===== src/rtl/multicycle_maindec_if.sv =====
`default_nettype none
// ============================================================================
//  Module   : multicycle_maindec_if
//  Purpose  : Control bundle between the multicycle main decoder and the
//             datapath: opcode in, mux selects / write enables / debug out.
//  Revision : 1.0  initial release
// ============================================================================
interface multicycle_maindec_if;
    logic [5:0] op;
    logic       iord;
    logic       irwrite;
    logic       memwrite;
    logic       regwrite;
    logic       regdst;
    logic       memtoreg;
    logic       alusrca;
    logic [1:0] alusrcb;
    logic [1:0] aluop;
    logic [1:0] pcsrc;
    logic       pcwrite;
    logic       branch;
    logic       illegal;
    logic [3:0] state;

    // Decoder side: consumes the opcode, drives every control line
    modport master (
        input  op,
        output iord, irwrite, memwrite, regwrite, regdst, memtoreg,
               alusrca, alusrcb, aluop, pcsrc, pcwrite, branch,
               illegal, state
    );

    // Datapath side: supplies the opcode from the IR, obeys the controls
    modport slave (
        output op,
        input  iord, irwrite, memwrite, regwrite, regdst, memtoreg,
               alusrca, alusrcb, aluop, pcsrc, pcwrite, branch,
               illegal, state
    );
endinterface
`default_nettype wire


===== src/rtl/multicycle_maindec.sv =====
`default_nettype none
// ============================================================================
//  Module   : multicycle_maindec
//  Purpose  : Main control FSM of the multicycle MIPS core. Walks each
//             instruction through fetch/decode/execute/memory/writeback and
//             drives the datapath selects and write enables per state.
//  Revision : 1.0  initial release
// ============================================================================
module multicycle_maindec #(
    parameter bit ADDI_EN = 1'b1,
    parameter bit J_EN    = 1'b1
) (
    input  wire logic             clk,
    input  wire logic             reset,
    multicycle_maindec_if.master  bus
);

    localparam logic [5:0] c_OP_LW    = 6'b100011;
    localparam logic [5:0] c_OP_SW    = 6'b101011;
    localparam logic [5:0] c_OP_RTYPE = 6'b000000;
    localparam logic [5:0] c_OP_BEQ   = 6'b000100;
    localparam logic [5:0] c_OP_ADDI  = 6'b001000;
    localparam logic [5:0] c_OP_J     = 6'b000010;

    typedef enum logic [3:0] {
        S_FETCH  = 4'd0,
        S_DECODE = 4'd1,
        S_MEMADR = 4'd2,
        S_MEMRD  = 4'd3,
        S_MEMWB  = 4'd4,
        S_MEMWR  = 4'd5,
        S_EXEC   = 4'd6,
        S_ALUWB  = 4'd7,
        S_BRANCH = 4'd8,
        S_ADDIEX = 4'd9,
        S_ADDIWB = 4'd10,
        S_JUMP   = 4'd11
    } state_t;

    typedef struct packed {
        logic       iord;
        logic       irwrite;
        logic       memwrite;
        logic       regwrite;
        logic       regdst;
        logic       memtoreg;
        logic       alusrca;
        logic [1:0] alusrcb;
        logic [1:0] aluop;
        logic [1:0] pcsrc;
        logic       pcwrite;
        logic       branch;
    } ctrl_t;

    state_t r_state;
    ctrl_t  r_ctrl;
    state_t w_next;
    state_t w_dispatch;
    logic   w_legal;

    // Control word for a given state; anything not named stays 0
    function automatic ctrl_t f_ctrl(input state_t s);
        ctrl_t c;
        c = '0;
        case (s)
            S_FETCH:  begin c.alusrcb = 2'b01; c.irwrite = 1'b1; c.pcwrite = 1'b1; end
            S_DECODE: begin c.alusrcb = 2'b11; end
            S_MEMADR: begin c.alusrca = 1'b1; c.alusrcb = 2'b10; end
            S_MEMRD:  begin c.iord = 1'b1; end
            S_MEMWB:  begin c.memtoreg = 1'b1; c.regwrite = 1'b1; end
            S_MEMWR:  begin c.iord = 1'b1; c.memwrite = 1'b1; end
            S_EXEC:   begin c.alusrca = 1'b1; c.aluop = 2'b10; end
            S_ALUWB:  begin c.regdst = 1'b1; c.regwrite = 1'b1; end
            S_BRANCH: begin c.alusrca = 1'b1; c.aluop = 2'b01; c.pcsrc = 2'b01; c.branch = 1'b1; end
            S_ADDIEX: begin c.alusrca = 1'b1; c.alusrcb = 2'b10; end
            S_ADDIWB: begin c.regwrite = 1'b1; end
            S_JUMP:   begin c.pcsrc = 2'b10; c.pcwrite = 1'b1; end
            default:  c = '0;
        endcase
        return c;
    endfunction

    // Opcode dispatch out of DECODE; disabled opcodes fall through as illegal
    always_comb begin
        w_dispatch = S_FETCH;
        w_legal    = 1'b0;
        case (bus.op)
            c_OP_LW, c_OP_SW: begin w_dispatch = S_MEMADR; w_legal = 1'b1; end
            c_OP_RTYPE:       begin w_dispatch = S_EXEC;   w_legal = 1'b1; end
            c_OP_BEQ:         begin w_dispatch = S_BRANCH; w_legal = 1'b1; end
            c_OP_ADDI: if (ADDI_EN) begin w_dispatch = S_ADDIEX; w_legal = 1'b1; end
            c_OP_J:    if (J_EN)    begin w_dispatch = S_JUMP;   w_legal = 1'b1; end
            default:          begin w_dispatch = S_FETCH;  w_legal = 1'b0; end
        endcase
    end

    // Next-state selection; unused codes recover to FETCH
    always_comb begin
        w_next = S_FETCH;
        case (r_state)
            S_FETCH:  w_next = S_DECODE;
            S_DECODE: w_next = w_dispatch;
            // op is looked at again here; an IR that changed to neither
            // lw nor sw abandons the access rather than guessing
            S_MEMADR: begin
                if (bus.op == c_OP_LW)      w_next = S_MEMRD;
                else if (bus.op == c_OP_SW) w_next = S_MEMWR;
                else                        w_next = S_FETCH;
            end
            S_MEMRD:  w_next = S_MEMWB;
            S_EXEC:   w_next = S_ALUWB;
            S_ADDIEX: w_next = S_ADDIWB;
            default:  w_next = S_FETCH;
        endcase
    end

    // State register with control word registered alongside it
    always_ff @(posedge clk) begin
        if (reset) begin
            r_state <= S_FETCH;
            r_ctrl  <= f_ctrl(S_FETCH);
        end else begin
            r_state <= w_next;
            r_ctrl  <= f_ctrl(w_next);
        end
    end

    // Write enables are masked by reset so no partial write can land
    assign bus.irwrite  = r_ctrl.irwrite  & ~reset;
    assign bus.pcwrite  = r_ctrl.pcwrite  & ~reset;
    assign bus.memwrite = r_ctrl.memwrite & ~reset;
    assign bus.regwrite = r_ctrl.regwrite & ~reset;
    assign bus.branch   = r_ctrl.branch   & ~reset;

    assign bus.iord     = r_ctrl.iord;
    assign bus.regdst   = r_ctrl.regdst;
    assign bus.memtoreg = r_ctrl.memtoreg;
    assign bus.alusrca  = r_ctrl.alusrca;
    assign bus.alusrcb  = r_ctrl.alusrcb;
    assign bus.aluop    = r_ctrl.aluop;
    assign bus.pcsrc    = r_ctrl.pcsrc;

    // The IR is only valid once DECODE is reached, so illegal looks at op live
    assign bus.illegal  = (r_state == S_DECODE) && !w_legal;
    assign bus.state    = r_state;

endmodule
`default_nettype wire

===== src/flat_wrapper.sv =====
// flat-port wrapper written by rule: the top's interface ports become plain ports
module multicycle_maindec_flat 
#(
    parameter bit ADDI_EN = 1'b1,
    parameter bit J_EN    = 1'b1
)
  (clk, reset, bus_op, bus_iord, bus_irwrite, bus_memwrite, bus_regwrite, bus_regdst, bus_memtoreg, bus_alusrca, bus_alusrcb, bus_aluop, bus_pcsrc, bus_pcwrite, bus_branch, bus_illegal, bus_state);
  multicycle_maindec_if bus_i ();
  input  wire logic clk;
  input  wire logic reset;
  input wire logic [$bits(bus_i.op)-1:0] bus_op;
  output wire logic [$bits(bus_i.iord)-1:0] bus_iord;
  output wire logic [$bits(bus_i.irwrite)-1:0] bus_irwrite;
  output wire logic [$bits(bus_i.memwrite)-1:0] bus_memwrite;
  output wire logic [$bits(bus_i.regwrite)-1:0] bus_regwrite;
  output wire logic [$bits(bus_i.regdst)-1:0] bus_regdst;
  output wire logic [$bits(bus_i.memtoreg)-1:0] bus_memtoreg;
  output wire logic [$bits(bus_i.alusrca)-1:0] bus_alusrca;
  output wire logic [$bits(bus_i.alusrcb)-1:0] bus_alusrcb;
  output wire logic [$bits(bus_i.aluop)-1:0] bus_aluop;
  output wire logic [$bits(bus_i.pcsrc)-1:0] bus_pcsrc;
  output wire logic [$bits(bus_i.pcwrite)-1:0] bus_pcwrite;
  output wire logic [$bits(bus_i.branch)-1:0] bus_branch;
  output wire logic [$bits(bus_i.illegal)-1:0] bus_illegal;
  output wire logic [$bits(bus_i.state)-1:0] bus_state;
  assign bus_i.op = bus_op;
  assign bus_iord = bus_i.iord;
  assign bus_irwrite = bus_i.irwrite;
  assign bus_memwrite = bus_i.memwrite;
  assign bus_regwrite = bus_i.regwrite;
  assign bus_regdst = bus_i.regdst;
  assign bus_memtoreg = bus_i.memtoreg;
  assign bus_alusrca = bus_i.alusrca;
  assign bus_alusrcb = bus_i.alusrcb;
  assign bus_aluop = bus_i.aluop;
  assign bus_pcsrc = bus_i.pcsrc;
  assign bus_pcwrite = bus_i.pcwrite;
  assign bus_branch = bus_i.branch;
  assign bus_illegal = bus_i.illegal;
  assign bus_state = bus_i.state;
  multicycle_maindec #(.ADDI_EN(ADDI_EN), .J_EN(J_EN)) u_core (.clk(clk), .reset(reset), .bus(bus_i));
endmodule

===== config.mk =====
export PLATFORM = ihp-sg13g2
export DESIGN_NAME = multicycle_maindec_flat
export DESIGN_NICKNAME = d
export VERILOG_FILES = /design/src/rtl/multicycle_maindec_if.sv /design/src/rtl/multicycle_maindec.sv /design/src/flat_wrapper.sv
export SDC_FILE = /design/constraint.sdc
export NUM_CORES = 1
export LEC_CHECK = 0
export BUFFER_PORTS_ARGS = -buffer_cell sg13g2_buf_2
export CAP_MARGIN = 40
export CELL_PAD_IN_SITES_DETAIL_PLACEMENT = 0
export CELL_PAD_IN_SITES_GLOBAL_PLACEMENT = 1
export CORE_UTILIZATION = 40
export CTS_BUF_LIST = sg13g2_buf_16
export DETAILED_ROUTE_END_ITERATION = 7
export GPL_TIMING_DRIVEN = 0
export PLACE_DENSITY_LB_ADDON = 0.08
export SLEW_MARGIN = 20
export SYNTH_ARGS = -nofsm -noshare
export SYNTH_HDL_FRONTEND = slang
export SYNTH_SLANG_ARGS = --single-unit

===== constraint.sdc =====
create_clock -name clk -period 1.55 [get_ports clk]
set_clock_uncertainty 0.05 [all_clocks]
set_input_delay 0.31 -clock clk [delete_from_list [all_inputs] [get_ports clk]]
set_output_delay 0.31 -clock clk [all_outputs]
set_load 0.1 [all_outputs]

==> results_dict.tcl <==
set metrics [dict create \
    cp_top_family "simple AND/OR/NAND/NOR gates" \
    ys_warn_count 1 \
    drt-total-wl_um 3330 \
    nets 180 \
    syn_to_final_growth_pct 36.7 \
    setup_viol 0 \
    grt_antenna_before_repair 0 \
    grt_pass1_vias 881 \
    grt-ovfl-total 0 \
    power_frac_clock_pct 44.0 \
    ys_seq_area_share_pct 50.6 \
    cap_violations 0 \
    worstSetupPathType "flop to output pin" \
    clk_latency_ns 0.13 \
    first_pass_iters 4 \
    relSlewSlack_pct 86.8 \
    hold_path.class "flop to flop" \
    numCtsBuffers 5 \
    cell_internal_pwr_mw 1.19 \
    synthSimpleGateAreaFrac_pct 33.0 \
    whs_path_depth 2 \
    crit_path_start_kind "flop" \
    path_cells "buf_1, nand2b_2, nor3_2, and3_2, buf_4" \
    synth_top_area_cell "dfrbpq_1" \
    r2r.worst_path.cells 8 \
    switchingPower_mw 0.258 \
    worstPathArrival_ns 1.09 \
    end_kind "output pin" \
    finalHoldViolCount 0 \
    wl_per_cell_um 19.2 \
    nWellTaps 0 \
    slowest_stage "nand2b_2" \
    pwr-share-seq_pct 46.8 \
    grt_usage_pct 4.87 \
    fillers 244 \
    drcViolationCount 0 \
    max-vdd-ir-drop_mv 22.0 \
    yosys-top-cells-area "dfrbpq_1 (51%), nor3_1 (5.9%), nor2_1 (4.3%)" \
    ant_nets 0 \
    power.total_mw 1.44 \
    syn_inst 115 \
    n_antenna_cell 0 \
    finalCriticalPeriod_ns 1.45 \
    status "finished, final reports clean" \
    report.final.slew_viol_count 0 \
    io_pins 28 \
    rsz0062_at_grt "no" \
    setup_tns_ns 0 \
    synth_common_cells "dfrbpq_1 (19), nor3_1 (12), nor2_1 (11), buf_1 (8)" \
    cts_root_buf "buf_16" \
    clock-sinks 19 \
    post-route-cell-area_sq_mm 0.00251 \
    via_per_inst 5.02 \
    cellLeakagePower_nw 127 \
    yosysMostFrequentCell "dfrbpq_1" \
    fin_crit_sh_pct 93.6 \
    path_buf_inv 2 \
    pwr-share-comb_pct 9.2 \
    p_per_area_mw_per_mm2 575 \
    cts_hold_buffers 0 \
    htree_levels 2 \
    syn_area_sq_mm 0.00184 \
    synth_top_cell_area_share_pct 50.6 \
    die_w_um 103 \
    dieArea_sq_mm 0.0106 \
    die_h_um 103 \
    hold_ws_ns 0.266 \
    synth_flop_cell "dfrbpq_1" \
    cts_setup_buffers 0 \
    cts_tree "built" \
    fp-row-count 17 \
    worst_pin_slew_ns 0.332 \
    drive_above_1_share_pct 25.4 \
    drv_fanout 0 \
    crit_fanout 8 \
    vias 869 \
    grt_pass1_wl_um 5560 \
    cts.clk_slew.worst_paths_ns 0.02 \
    pre_cts_ws_ns 0.00776 \
    grt_max_degree 9 \
    core_area_sq_mm 0.00432 \
    cp.depth 5 \
    fin_ws_ns 0.0994 \
    timing.fmax_mhz 689 \
    dp_hpwl_um 2670 \
    synth_mux_area_share_pct 0.987 \
    globalplace.congestion 0.498 \
    synth-seq-cells 19 \
    placed_area_sq_mm 0.00225 \
    cts_buffer_depth 2 \
    synth_comb_area_leader "simple AND/OR/NAND/NOR gates" \
    p_sw_share_pct 17.8 \
    start_util_pct 42.6 \
    synth_xor_xnor_area_share_pct 1.58 \
    avgSynthCellArea_sq_um 16.0 \
    drt-initial-drc-count 65 \
    yosysUniqueCellTypes 30 \
    synth_compound_area_share_pct 7.70 \
    worstPathRequired_ns 1.19 \
    cpPeakStageDelay_ns 0.18 \
    port_buffers 27 \
]
-- cells in the final DEF (no fill, tap or decap), drive strengths merged, types with 2 or more instances in the layout --
cell type  Yosys  final
a21oi          6      6
a221oi         2      2
and2           3      3
and3           2      2
buf            9     46
dfrbpq        19     19
inv            7     10
nand2          5      5
nand2b         7      7
nor2          11     11
nor2b          7      7
nor3          14     14
nor4           4      4
o21ai          5      5
or2            2      2
or3            4      4
tiehi          1     19
-- stage by stage --
step / std cells / util [%]
floorplan: 133 / -
global placement: 160 / 51.3
detailed placement: 165 / 52.1
CTS: 173 / 58.1
global route: 173 / 58.2
finish: 173 / 58.2
-- routing by layer --
metal,GRT usage (%),wire (um),up-vias
Metal3,7.26,1450,10
Metal5,0,0,-
Metal1,-,-,498
Metal4,0,40,0
Metal2,13.0,1840,361
-- layout make-up --
| type | count | area, sq um | share of cell area, % |
|---|---|---|---|
| Sequential cell | 19 | 933 | 37.1 |
| Multi-Input combinational cell | 79 | 807 | 32.1 |
| Timing Repair Buffer | 32 | 287 | 11.4 |
| Clock buffer | 5 | 227 | 9.03 |
| Tie cell | 19 | 138 | 5.49 |
| Buffer | 9 | 67.1 | 2.67 |
| Inverter | 7 | 38.1 | 1.52 |
| Clock inverter | 3 | 16.3 | 0.650 |
-- registers in the layout, indices dropped and copies added (netlist names) --
name	cells
u_core.bus.iord	1
u_core.bus.alusrcb	2
u_core.bus.aluop	2
u_core.bus.regdst	1
u_core.bus.alusrca	1
u_core.bus.memtoreg	1
u_core.bus.pcsrc	2
u_core.bus.state	4
u_core.r_ctrl	5
-- what timing repair did --
item | CTS | global route
hold endpoints to repair | 0 | 0
endpoints found under the setup margin | 1 | 1
pin swaps | 0 | 0
gates resized for setup | 2 | 1
-- kinds of logic after synthesis --
group / Yosys count
AND/OR/NAND/NOR: 62
flip-flops: 19
buffers and inverters: 16
AO/OA/AOI/OAI: 14
XOR/XNOR: 2
multiplexers: 1
other: 1
-- worst paths after layout --
path,start,endpoint,slack [ns]
worst min register to register,u_core.bus.state[0],u_core.bus.memtoreg,0.27
worst max register to register,u_core.bus.state[2],u_core.bus.alusrca,0.16
worst min-delay path,u_core.bus.state[0],u_core.bus.memtoreg,0.27
worst max-delay path,u_core.bus.state[1],bus_illegal,0.1
-- power groups by stage --
stage	Clock [mW]	Sequential (mW)	Combinational, mW
final	0.635	0.677	0.133
after global routing	0.670	0.678	0.143
after CTS	0.645	0.677	0.132
after detailed placement	0	0.681	0.131
after global placement	0	0.683	0.125
after floorplan	0	0.693	0.0844
-- worst reg2reg max path: stages, from the launching register on --
cell      delay (ns)
dfrbpq_1        0.17
buf_2           0.08
buf_1           0.15
nand2b_1        0.14
nor3_1          0.06
a221oi_1        0.19
nand2_2         0.17
nor3_1          0.16
or2_1           0.11
Power figures use the tool's default switching activity.
